$ cat src/rtl/adc_responder_if.sv
// adc_responder_if
// Pin-level bundle between an ADC controller and the parallel ADC
// (or its emulator).
//   CONVST_18 : conversion start, rising edge starts a conversion
//   RD_18     : read strobe, active low
//   PD_18     : 0 = power down, 1 = normal operation
//   EOC_18    : end of conversion, active high
//   DB_18     : conversion result bus, 0 when not enabled
//   DB_oe     : data bus output enable
// modport master : controller side (drives CONVST/RD/PD)
// modport slave  : converter side (drives EOC/DB)
interface adc_responder_if #(
  parameter int DATA_W = 12
);
  logic              CONVST_18;
  logic              RD_18;
  logic              PD_18;
  logic              EOC_18;
  logic [DATA_W-1:0] DB_18;
  logic              DB_oe;

  modport master (
    output CONVST_18, RD_18, PD_18,
    input  EOC_18, DB_18, DB_oe
  );

  modport slave (
    input  CONVST_18, RD_18, PD_18,
    output EOC_18, DB_18, DB_oe
  );
endinterface

$ cat src/rtl/adc_responder.sv
// adc_responder
// Behavioural-but-synthesizable stand-in for the external parallel ADC.
// Accepts conversion starts, models conversion time and power-down
// wake-up, flags end-of-conversion and returns the result under RD.
// Ports:
//   clk_100M    : system clock, all pin inputs are synchronous to it
//   Reset       : asynchronous, active-low reset
//   pins        : ADC pin bundle (slave side)
//   use_ramp    : 1 = internal ramp data, 0 = analog_code
//   analog_code : emulated analog input code
//   busy        : high while converting or waking up
//   overrun     : sticky, a start was lost or unread data was overwritten
//
// state | meaning
// IDLE  | powered, waiting for a conversion start
// CONV  | converting, counter runs down to 0
// DONE  | result latched, EOC high until read or restarted
// PWRDN | powered down (PD_18 low), result retained
// WAKE  | PD released, counter runs down to 0 before IDLE
module adc_responder #(
  parameter int DATA_W      = 12,
  parameter int CONV_CYCLES = 8,
  parameter int WAKE_CYCLES = 16,
  parameter int RAMP_STEP   = 1
) (
  input  logic              clk_100M,
  input  logic              Reset,
  adc_responder_if.slave    pins,
  input  logic              use_ramp,
  input  logic [DATA_W-1:0] analog_code,
  output logic              busy,
  output logic              overrun
);

  localparam int CNT_MAX = (CONV_CYCLES > WAKE_CYCLES) ? CONV_CYCLES : WAKE_CYCLES;
  localparam int CNT_W   = (CNT_MAX > 2) ? $clog2(CNT_MAX) : 1;

  typedef enum logic [2:0] {
    S_IDLE,
    S_CONV,
    S_DONE,
    S_PWRDN,
    S_WAKE
  } state_t;

  state_t            state_q, state_d;
  logic [CNT_W-1:0]  cnt_q, cnt_d;
  logic [DATA_W-1:0] result_q, result_d;
  logic [DATA_W-1:0] ramp_q, ramp_d;
  logic [DATA_W-1:0] db_q, db_d;
  logic              db_oe_q, db_oe_d;
  logic              overrun_q, overrun_d;
  logic              convst_q, rd_q;
  logic              convst_rise, rd_fall;

  assign convst_rise = pins.CONVST_18 & ~convst_q;
  assign rd_fall     = ~pins.RD_18 & rd_q;

  always_comb begin
    state_d   = state_q;
    cnt_d     = cnt_q;
    result_d  = result_q;
    ramp_d    = ramp_q;
    overrun_d = overrun_q;

    if (!pins.PD_18) begin
      // Power-down beats every other event; result is retained.
      state_d = S_PWRDN;
    end else begin
      case (state_q)
        S_IDLE: begin
          if (convst_rise) begin
            state_d = S_CONV;
            cnt_d   = CNT_W'(CONV_CYCLES - 1);
          end
        end
        S_CONV: begin
          if (convst_rise) overrun_d = 1'b1;
          if (cnt_q == '0) begin
            state_d = S_DONE;
            if (use_ramp) begin
              result_d = ramp_q;
              ramp_d   = ramp_q + DATA_W'(RAMP_STEP);
            end else begin
              result_d = analog_code;
            end
          end else begin
            cnt_d = cnt_q - CNT_W'(1);
          end
        end
        S_DONE: begin
          if (convst_rise) begin
            // A read on the same edge counts as consuming the data.
            state_d = S_CONV;
            cnt_d   = CNT_W'(CONV_CYCLES - 1);
            if (!rd_fall) overrun_d = 1'b1;
          end else if (rd_fall) begin
            state_d = S_IDLE;
          end
        end
        S_PWRDN: begin
          state_d = S_WAKE;
          cnt_d   = CNT_W'(WAKE_CYCLES - 1);
        end
        S_WAKE: begin
          if (cnt_q == '0) state_d = S_IDLE;
          else             cnt_d   = cnt_q - CNT_W'(1);
        end
        default: state_d = S_IDLE;
      endcase
    end

    // Bus enable looks at the next state so power-down drops it immediately.
    db_oe_d = ~pins.RD_18 & (state_d != S_PWRDN);
    db_d    = db_oe_d ? result_d : '0;
  end

  always_ff @(posedge clk_100M or negedge Reset) begin
    if (!Reset) begin
      state_q   <= S_IDLE;
      cnt_q     <= '0;
      result_q  <= '0;
      ramp_q    <= '0;
      db_q      <= '0;
      db_oe_q   <= 1'b0;
      overrun_q <= 1'b0;
      convst_q  <= 1'b0;
      rd_q      <= 1'b1;
    end else begin
      state_q   <= state_d;
      cnt_q     <= cnt_d;
      result_q  <= result_d;
      ramp_q    <= ramp_d;
      db_q      <= db_d;
      db_oe_q   <= db_oe_d;
      overrun_q <= overrun_d;
      convst_q  <= pins.CONVST_18;
      rd_q      <= pins.RD_18;
    end
  end

  assign pins.EOC_18 = (state_q == S_DONE);
  assign pins.DB_18  = db_q;
  assign pins.DB_oe  = db_oe_q;
  assign busy        = (state_q == S_CONV) || (state_q == S_WAKE);
  assign overrun     = overrun_q;

endmodule
$ cat src/flat_wrapper.sv
// flat-port wrapper written by rule: the top's interface ports become plain ports
module adc_responder_flat 
#(
  parameter int DATA_W      = 12,
  parameter int CONV_CYCLES = 8,
  parameter int WAKE_CYCLES = 16,
  parameter int RAMP_STEP   = 1
)
  (clk_100M, Reset, use_ramp, analog_code, busy, overrun, pins_CONVST_18, pins_RD_18, pins_PD_18, pins_EOC_18, pins_DB_18, pins_DB_oe);
  adc_responder_if #(.DATA_W(DATA_W)) pins_i ();
  input  logic clk_100M;
  input  logic Reset;
  input  logic use_ramp;
  input  logic [DATA_W-1:0] analog_code;
  output logic busy;
  output logic overrun;
  input wire logic [$bits(pins_i.CONVST_18)-1:0] pins_CONVST_18;
  input wire logic [$bits(pins_i.RD_18)-1:0] pins_RD_18;
  input wire logic [$bits(pins_i.PD_18)-1:0] pins_PD_18;
  output wire logic [$bits(pins_i.EOC_18)-1:0] pins_EOC_18;
  output wire logic [$bits(pins_i.DB_18)-1:0] pins_DB_18;
  output wire logic [$bits(pins_i.DB_oe)-1:0] pins_DB_oe;
  assign pins_i.CONVST_18 = pins_CONVST_18;
  assign pins_i.RD_18 = pins_RD_18;
  assign pins_i.PD_18 = pins_PD_18;
  assign pins_EOC_18 = pins_i.EOC_18;
  assign pins_DB_18 = pins_i.DB_18;
  assign pins_DB_oe = pins_i.DB_oe;
  adc_responder #(.DATA_W(DATA_W), .CONV_CYCLES(CONV_CYCLES), .WAKE_CYCLES(WAKE_CYCLES), .RAMP_STEP(RAMP_STEP)) u_core (.clk_100M(clk_100M), .Reset(Reset), .pins(pins_i), .use_ramp(use_ramp), .analog_code(analog_code), .busy(busy), .overrun(overrun));
endmodule
$ cat config.mk
export PLATFORM = ihp-sg13g2
export DESIGN_NAME = adc_responder_flat
export DESIGN_NICKNAME = d
export VERILOG_FILES = /design/src/rtl/adc_responder_if.sv /design/src/rtl/adc_responder.sv /design/src/flat_wrapper.sv
export SDC_FILE = /design/constraint.sdc
export NUM_CORES = 1
export LEC_CHECK = 0
export BUFFER_PORTS_ARGS = -buffer_cell sg13g2_buf_2
export CAP_MARGIN = 20
export CORE_ASPECT_RATIO = 0.75
export CORE_MARGIN = 18
export CORE_UTILIZATION = 38
export CTS_CLUSTER_DIAMETER = 100
export DETAILED_ROUTE_END_ITERATION = 8
export PLACE_DENSITY_LB_ADDON = 0.12
export SLEW_MARGIN = 15
export SYNTH_ARGS = -nofsm -noshare
export SYNTH_HDL_FRONTEND = slang
export SYNTH_SLANG_ARGS = --single-unit
export TNS_END_PERCENT = 10
$ cat constraint.sdc
create_clock -name clk_100M -period 3.5 [get_ports clk_100M]
set_input_delay 0.525 -clock clk_100M [delete_from_list [all_inputs] [get_ports clk_100M]]
set_output_delay 0.525 -clock clk_100M [all_outputs]
set_load 0.02 [all_outputs]
==> reports/qor.txt, run 1 <==
Post-CTS Setup Repair Bufs - 0
Core area - 9660 um2
Die height - 124 um
Metal2 wire length - 3.08 mm
DRT antenna net count - 0
Bufs and invs on worst path - 1
Crit path launch type - flop
Distinct cells, synth - 28
Sequential share of the synthesized area - 59.2%
Pwr Total - 1.10 mW
Final wirelength - 6.13 mm
Syn_area_per_cell - 22.0 um2
Clk sinks - 47
Area contributors post-synth - dfrbpq_1 59%, mux2_2 6.2%, mux2_1 5.6%, and2_1 3.0%, xnor2_1 3.0%
DPL Wire Length - 4.64 mm
Vias - 1390
Count of warnings emitted by yosys - 1
Width of the die - 153 um
Design area - 4270 um2
Die area - 18900 um2
TritonCTS Buffers - 9
Drc violations - 0
Reg2reg start - u_core.cnt_q[0]$_DFFE_PN0P_
CTS H-tree lvls - 3
Max stage delay on crit path - 0.35 ns
Share of layout cells above drive strength 1 - 25.2%
TritonCTS clock tree - done
DR vias/cell - 6.15
Row count - 22
Required time worst endpoint - 3.62 ns
Max-fanout violation count - 0
Area grow syn2layout - 9.70%
Critical path fanouts, max - 8
Top cell type's share of synthesized area - 59.2%
DP Area - 4130 um2
Number of max-cap violations - 0
Cells after Synth - 177
Worst-Skew Late Latency - 0.23 ns
Total gr overflow - 0
HP Class - flop to flop
Least-Margin Pin Slew - 0.289 ns
Final worst path period share - 44.2%
Slew HR - 88.5%
Antenna violations before repair - 0
Post-CTS Hold Fix Bufs - 0
Routed length on Metal4 - 73 um
Number of global-route vias before repair - 1557
Run status - finished, final reports clean
Tmin final - 1.55 ns
WHS - 0.282 ns
Number of synthesized register bits - 47
Post_cts resized - 0
Syn Std Cell Area - 3890 um2
Pin count of the biggest net entering global routing - 9
CP cell instances - nor4_2 > and4_1 > buf_1 > mux2_2 > and2_1
Crit path from - u_core.cnt_q[0]$_DFFE_PN0P_
Root Driver - buf_4
Crit-path slowest cell - and4_1
Final hold viol count - 0
Metal3 wire len - 2.97 mm
Critical Path Sink Type - flop
FMAX - 646 MHz
Well tap count - 0
Hold Startpoint - u_core.ramp_q[11]$_DFFE_PN0P_
Total Routing Usage GR - 4.73%
WL/cell - 27.1 um
Max-slew violations - 0
Filler cell count - 566
RSZ-0062 raised after global routing - false
Setup_tns - 0 ns
Count of input and output buffers - 33
Leak Pwr - 360 nW
Ports - 34
Pwr Density - 258 nW/um2
Final number of setup-violating endpoints - 0
Arr. time, crit path - 1.66 ns
Initial DRC count - 36
Peak VDD IR - 2.38 mV
Crit Path Class - flop to flop
Clock transition at path regs - 0.05 ns
Max layer used - Metal4
Initial Util - 40.3%
Leading area contributor after synthesis - dfrbpq_1
Longest Clk Path Bufs - 2
Wire length of the first global-routing pass - 9.97 mm
Max Clock Skew - 0.00341 ns
Drt first pass iters - 4
Final Wtd Congestion - 0.487
Nets - 245
CP delay by family, top - simple AND/OR/NAND/NOR gates
Ant diodes - 0
Post-Syn Nets - 195
-- registers in the layout, summed over array words and instances (netlist names) --
name and count:
u_core.cnt_q 4, u_core.convst_q 1, u_core.overrun 1, u_core.pins.DB_18 12, u_core.pins.DB_oe 1, u_core.ramp_q 12, u_core.rd_q 1, u_core.result_q 12
u_core.state_q 3
-- Yosys cell counts, drive strengths merged --
cell type,n
a21oi,3
a221oi,1
and2,13
and3,1
and4,2
buf,8
dfrbpq,47
inv,6
mux2,24
nand2,7
nand2b,4
nand3,9
nand3b,4
nand4,5
nor2,9
nor2b,3
nor3,6
nor4,2
o21ai,9
or2,1
xnor2,8
xor2,5
-- cell usage in the layout, fill, tap and decap left out, drive strengths merged --
master  netlist  layout
dfrbpq       47      47
nor3          6       6
and4          2       2
and2         13      13
a21oi         3       3
nand4         5       5
and3          1       1
o21ai         9       9
nand2         7       7
buf           8      56
nand2b        4       4
or2           1       1
nor2b         3       3
mux2         24      24
inv           6       7
nor4          2       2
xor2          5       5
nor2          9       9
nand3         9       9
nand3b        4       4
xnor2         8       8
a221oi        1       1
-- stage by stage --
| step | setup WS, ns | utilization (%) | std cells |
|---|---|---|---|
| 2_1_floorplan | 2.16 | - | 177 |
| 3_3_place_gp | 1.91 | 42.8 | 216 |
| 3_5_place_dp | 1.90 | 42.8 | 216 |
| 4_1_cts | 1.92 | 44.2 | 226 |
| 5_1_grt | 1.78 | 44.2 | 226 |
| 6_report | 1.95 | 44.2 | 226 |
-- power by group --
group	switching [mW]	total, mW	internal (mW)
Clock	0.113	0.209	0.0954
Combinational	0.0485	0.0970	0.0485
Sequential	0.0220	0.796	0.774
-- metal layers --
layer | global-route usage [%] | vias to the layer above
Metal1 | - | 746
Metal2 | 10.9 | 627
Metal3 | 8.23 | 17
Metal4 | 0.121 | 0
Metal5 | 0 | -
-- cell type report --
class / count / area (um2) / share of cell area, %
clock buffer: 9 / 131 / 3.06
clock inverter: 1 / 5.44 / 0.127
inverter: 6 / 32.7 / 0.765
multi-input combinational: 116 / 1400 / 32.7
sequential: 47 / 2300 / 53.9
timing repair buffer: 47 / 401 / 9.39
-- final timing paths --
kind | to | slack [ns] | depth (start not counted)
worst max-delay path | u_core.pins.DB_18[1]$_DFF_PN0_ | 1.95 | 5
worst min-delay path | u_core.ramp_q[11]$_DFFE_PN0P_ | 0.28 | 1
worst max register to register | u_core.pins.DB_18[1]$_DFF_PN0_ | 1.95 | 5
worst min register to register | u_core.ramp_q[11]$_DFFE_PN0P_ | 0.28 | 1
max in group asynchronous | u_core.ramp_q[4]$_DFFE_PN0P_ | 2.42 | 3
min in group asynchronous | u_core.cnt_q[1]$_DFFE_PN0P_ | 0.54 | 1
-- logic make-up after synthesis --
family                 after synthesis  share of synthesized area [%]
flip-flops                          47                           59.2
multiplexers                        24                           11.7
XOR/XNOR                            13                           4.85
AND/OR/NAND/NOR                     66                           16.1
buffers and inverters               14                           4.94
AO/OA/AOI/OAI                       13                           3.17
Note: power is estimated with default switching activity, not from simulation.
==> run 2: changes to the inputs <==
- clock period: 3.5 -> 1.5 ns (I/O delays scaled with it)
==> run 2 against run 1 <==
Design area rose by 1.4%. Flip-flop and latch count did not move. Clock skew rose by 0.0046 ns. Power rose by 130%. Maximum frequency rose by 17%. Hold slack got worse by 0.20 ns. First-iteration DRC count rose by 36%. Clock power rose by 130%. Global-route usage rose by 0.068 points. Die area did not move.
==> reports/qor.txt, run 2 (synthesized netlist as in run 1, its figures left out) <==
FMAX - 757 MHz
Post-CTS Setup Repair Bufs - 0
Crit Path Class - flop to flop
Pin count of the biggest net entering global routing - 9
Required time worst endpoint - 1.62 ns
Slew HR - 88.6%
Setup_tns - 0 ns
Drt first pass iters - 4
DPL Wire Length - 4.71 mm
Tmin final - 1.32 ns
Max-slew violations - 0
Antenna violations before repair - 0
Worst-Skew Late Latency - 0.24 ns
Well tap count - 0
Initial DRC count - 49
Most frequent cells in the layout - 47 x dfrbpq_1, 35 x buf_2, 13 x and2_1, 13 x buf_1
Area grow syn2layout - 11.2%
Post_cts resized - 0
Die height - 124 um
Leak Pwr - 357 nW
Least-Margin Pin Slew - 0.286 ns
Root Driver - buf_4
Pwr Density - 595 nW/um2
Wire length of the first global-routing pass - 10.0 mm
DR vias/cell - 6.31
Ports - 34
Multi-input logic area - 1400 um2
Clock transition at path regs - 0.04 ns
DRT antenna net count - 0
Number of max-cap violations - 0
Initial Util - 40.3%
Peak VDD IR - 3.41 mV
Final wirelength - 6.21 mm
Cells after DPL - 219
Commonest non-fill, non-tap cell in the layout - dfrbpq_1
Number of global-route vias before repair - 1566
WHS - 0.0849 ns
Clk sinks - 47
Critical path fanouts, max - 8
Drc violations - 0
Final worst path period share - 88.1%
Filler cell count - 565
Total gr overflow - 0
Run status - finished, final reports clean
CTS H-tree lvls - 3
HP Class - input port to flop
Max-fanout violation count - 0
Total Routing Usage GR - 4.80%
Final number of setup-violating endpoints - 0
RSZ-0062 raised after global routing - false
Share of layout cells above drive strength 1 - 26.6%
Final Wtd Congestion - 0.487
Max Clock Skew - 0.00801 ns
WL/cell - 27.1 um
Ant diodes - 0
Core area - 9660 um2
TritonCTS Buffers - 9
TritonCTS clock tree - done
Width of the die - 153 um
Register Area - 2300 um2
Crit path launch type - flop
Count of input and output buffers - 33
Nets - 248
Final hold viol count - 0
Post-CTS Hold Fix Bufs - 0
Arr. time, crit path - 1.44 ns
Die area - 18900 um2
Layout Cells excl Fill - 229
Vias - 1445
Critical Path Sink Type - flop
Row count - 22
Longest Clk Path Bufs - 2
-- run 2: cell types whose count changed in the layout (fill, tap and decap cells not counted), sizes merged --
cell  delta
buf      +3
-- run 2: layer usage --
layer	up-vias	track usage, %	wire length [um]
Metal5	-	0	0
Metal4	0	0.217	152
Metal3	33	8.21	3080
Metal2	657	11.1	2980
Metal1	755	-	-
-- run 2: critical path, cell delays in order (launching register included) --
cell	delay [ns]
dfrbpq_1	0.21
nor2b_2	0.20
and4_1	0.38
buf_8	0.15
mux2_2	0.18
and2_1	0.08
-- run 2: worst paths after layout --
path | startpoint | end | slack, ns | cells past startpoint
max | u_core.state_q[0]$_DFF_PN0_ | u_core.pins.DB_18[4]$_DFF_PN0_ | 0.18 | 5
min | pins_CONVST_18 | u_core.convst_q$_DFF_PN0_ | 0.08 | 1
max reg2reg | u_core.state_q[0]$_DFF_PN0_ | u_core.pins.DB_18[4]$_DFF_PN0_ | 0.18 | 5
min reg2reg | u_core.overrun$_DFFE_PN0P_ | u_core.overrun$_DFFE_PN0P_ | 0.29 | 1
max in group asynchronous | Reset | u_core.pins.DB_18[4]$_DFF_PN0_ | 0.81 | 3
min in group asynchronous | Reset | u_core.cnt_q[0]$_DFFE_PN0P_ | 0.22 | 1
-- run 2: area by class of cell --
class,instances,area share [%]
clock buffer,9,3.02
clock inverter,1,0.126
inverter,6,0.755
multi-input combinational,116,32.3
sequential,47,53.2
timing repair buffer,50,10.6
-- run 2: power breakdown --
group | switching (mW) | internal (mW)
Combinational | 0.117 | 0.115
Clock | 0.264 | 0.222
Sequential | 0.0514 | 1.81
Total | 0.432 | 2.14
-- run 2: metrics by stage --
step | setup WS, ns | util (%) | total power, mW | cell area (um2)
after detailed placement | 0.180 | 43.4 | 2.11 | 4190
final | 0.179 | 44.8 | 2.58 | 4330
after CTS | 0.158 | 44.8 | 2.59 | 4330
after floorplan | 0.315 | - | 2.03 | 3890
after global routing | 0.0499 | 44.8 | 2.67 | 4330
after global placement | 0.205 | 43.4 | 2.10 | 4190
==> run 3: changes to the inputs <==
- PLACE_DENSITY: not set -> 0.64
- PLACE_DENSITY_LB_ADDON: 0.12 -> not set
==> run 3 against run 2 <==
Worst setup slack better by 0.034 ns. Wire length decreased by 7.8%. Die area unchanged. Cell count decreased by 0.44%. Register-to-register slack improved by 0.03 ns. Critical endpoint is now u_core.ramp_q[9]$_DFFE_PN0P_. Sequential share of layout area rose by 0.45 points. Maximum frequency rose by 2.6%. Sequential power about the same. Power shrank 0.99%.
==> reports/qor.txt, run 3 (synthesized netlist as in run 1, its figures left out) <==
DRT antenna net count - 0
Arr. time, crit path - 1.40 ns
Reg2reg start - u_core.cnt_q[0]$_DFFE_PN0P_
Clock share of power - 18.5%
Drt first pass iters - 4
Width of the die - 153 um
Wire length of the first global-routing pass - 9.46 mm
Drc violations - 0
Critical Path Sink Type - flop
Setup_tns - 0 ns
Switching power - 407 uW
Post-CTS Hold Fix Bufs - 0
Slew HR - 86.7%
Ant diodes - 0
Post_cts resized - 0
Count of input and output buffers - 33
Metal2 wire length - 2.83 mm
R2r endpoint - u_core.ramp_q[9]$_DFFE_PN0P_
Routed length on Metal4 - 11 um
Metal3 wire len - 2.88 mm
Nets - 247
Number of global-route vias before repair - 1500
Peak VDD IR - 4.28 mV
Hold depth - 1
Layout Cells excl Fill - 228
Share of layout cells above drive strength 1 - 26.8%
Final hold viol count - 0
Crit Path Class - flop to flop
Most frequent cells in the layout - 47 x dfrbpq_1, 37 x buf_2, 13 x and2_1
Critical path fanouts, max - 7
Die area - 18900 um2
CTS H-tree lvls - 3
TritonCTS Buffers - 9
Tmin final - 1.29 ns
Internal power - 2.14 mW
Pwr Total - 2.55 mW
Reg2Reg Setup Slack - 0.21 ns
Commonest non-fill, non-tap cell in the layout - dfrbpq_1
Number of max-cap violations - 0
Filler cell count - 581
Max layer used - Metal4
Design area - 4290 um2
Pwr Density - 594 nW/um2
Combinational share of power - 8.7%
Longest Clk Path Bufs - 2
Final worst path period share - 85.8%
Max-slew violations - 0
WL/cell - 25.1 um
Final wirelength - 5.73 mm
Crit path from - u_core.cnt_q[0]$_DFFE_PN0P_
Row count - 22
Post-CTS Setup Repair Bufs - 0
Cell depth of the worst flop-to-flop path - 5
Max-fanout violation count - 0
Core area - 9660 um2
Total gr overflow - 0
Final Wtd Congestion - 0.478
Initial Util - 40.3%
Well tap count - 0
Antenna violations before repair - 0
Ports - 34
FMAX - 777 MHz
Vias - 1318
Total Routing Usage GR - 4.50%
Root Driver - buf_4
HP Class - input port to flop
Max Clock Skew - 0.00396 ns
Die height - 124 um
Crit-path slowest cell - nand4_1
Area grow syn2layout - 10.3%
Required time worst endpoint - 1.61 ns
Clk sinks - 47
Initial DRC count - 39
Least-Margin Pin Slew - 0.334 ns
Worst-Skew Late Latency - 0.23 ns
RSZ-0062 raised after global routing - false
CP cell instances - nor4_2 > buf_1 > nand4_1 > nor3_1 > xor2_1
Worst setup path endpoint - u_core.ramp_q[9]$_DFFE_PN0P_
DP Area - 4150 um2
TritonCTS clock tree - done
DPL Wire Length - 4.45 mm
Run status - finished, final reports clean
Cells after DPL - 218
Pin count of the biggest net entering global routing - 9
Max stage delay on crit path - 0.27 ns
Clock transition at path regs - 0.04 ns
Leak Pwr - 355 nW
Sw Ratio - 16.0%
Final number of setup-violating endpoints - 0
Sequential share of power - 72.8%
DR vias/cell - 5.78
Crit path launch type - flop
WHS - 0.0894 ns
[run 3: changes by cell type in the layout (fill, tap and decap cells not counted)]
cell / change
buf_1: -1
buf_2: +2
buf_8: -2
[run 3: worst max-delay path, delay by kind of cell, from the launching register on]
kind / cells / cell delay [ns]
and+or+nand+nor: 3 / 0.66
xor gates and xnor gates: 1 / 0.13
buffers and inverters: 1 / 0.14
DFF: 1 / 0.23
[run 3: power by group through the flow]
stage	registers [mW]	clock network (mW)	logic [mW]
after floorplan	1.87	0	0.152
after global placement	1.88	0	0.221
after detailed placement	1.88	0	0.226
after CTS	1.86	0.491	0.225
after global routing	1.86	0.540	0.251
final	1.86	0.473	0.221
[run 3: worst min-delay path by stage]
stage	start	endpoint	slack, ns
6_report	pins_CONVST_18	u_core.convst_q$_DFF_PN0_	0.09
4_1_cts	pins_CONVST_18	u_core.convst_q$_DFF_PN0_	0.08
3_5_place_dp	u_core.overrun$_DFFE_PN0P_	u_core.overrun$_DFFE_PN0P_	0.27
2_1_floorplan	u_core.ramp_q[11]$_DFFE_PN0P_	u_core.ramp_q[11]$_DFFE_PN0P_	0.26
3_3_place_gp	u_core.overrun$_DFFE_PN0P_	u_core.overrun$_DFFE_PN0P_	0.27
5_1_grt	pins_CONVST_18	u_core.convst_q$_DFF_PN0_	0.06
[run 3: through the flow]
step	util, %	setup slack, ns
finish	44.4	0.213
global route	44.4	0.101
CTS	44.4	0.219
detailed placement	43.0	0.212
global placement	43.0	0.236
floorplan	-	0.315
[run 3: cell type report]
class,count,area [um2],share of cell area (%)
multi-input cells,116,1400,32.6
flip-flops and latches,47,2300,53.7
inverters,6,32.7,0.761
clock inverters,1,5.44,0.127
repair buffers,49,423,9.85
clock buffers,9,131,3.04
[run 3: per-layer routing]
layer | global-route usage [%] | vias up
Metal1 | - | 745
Metal2 | 10.2 | 571
Metal3 | 8.04 | 2
Metal4 | 0 | 0
Metal5 | 0 | -
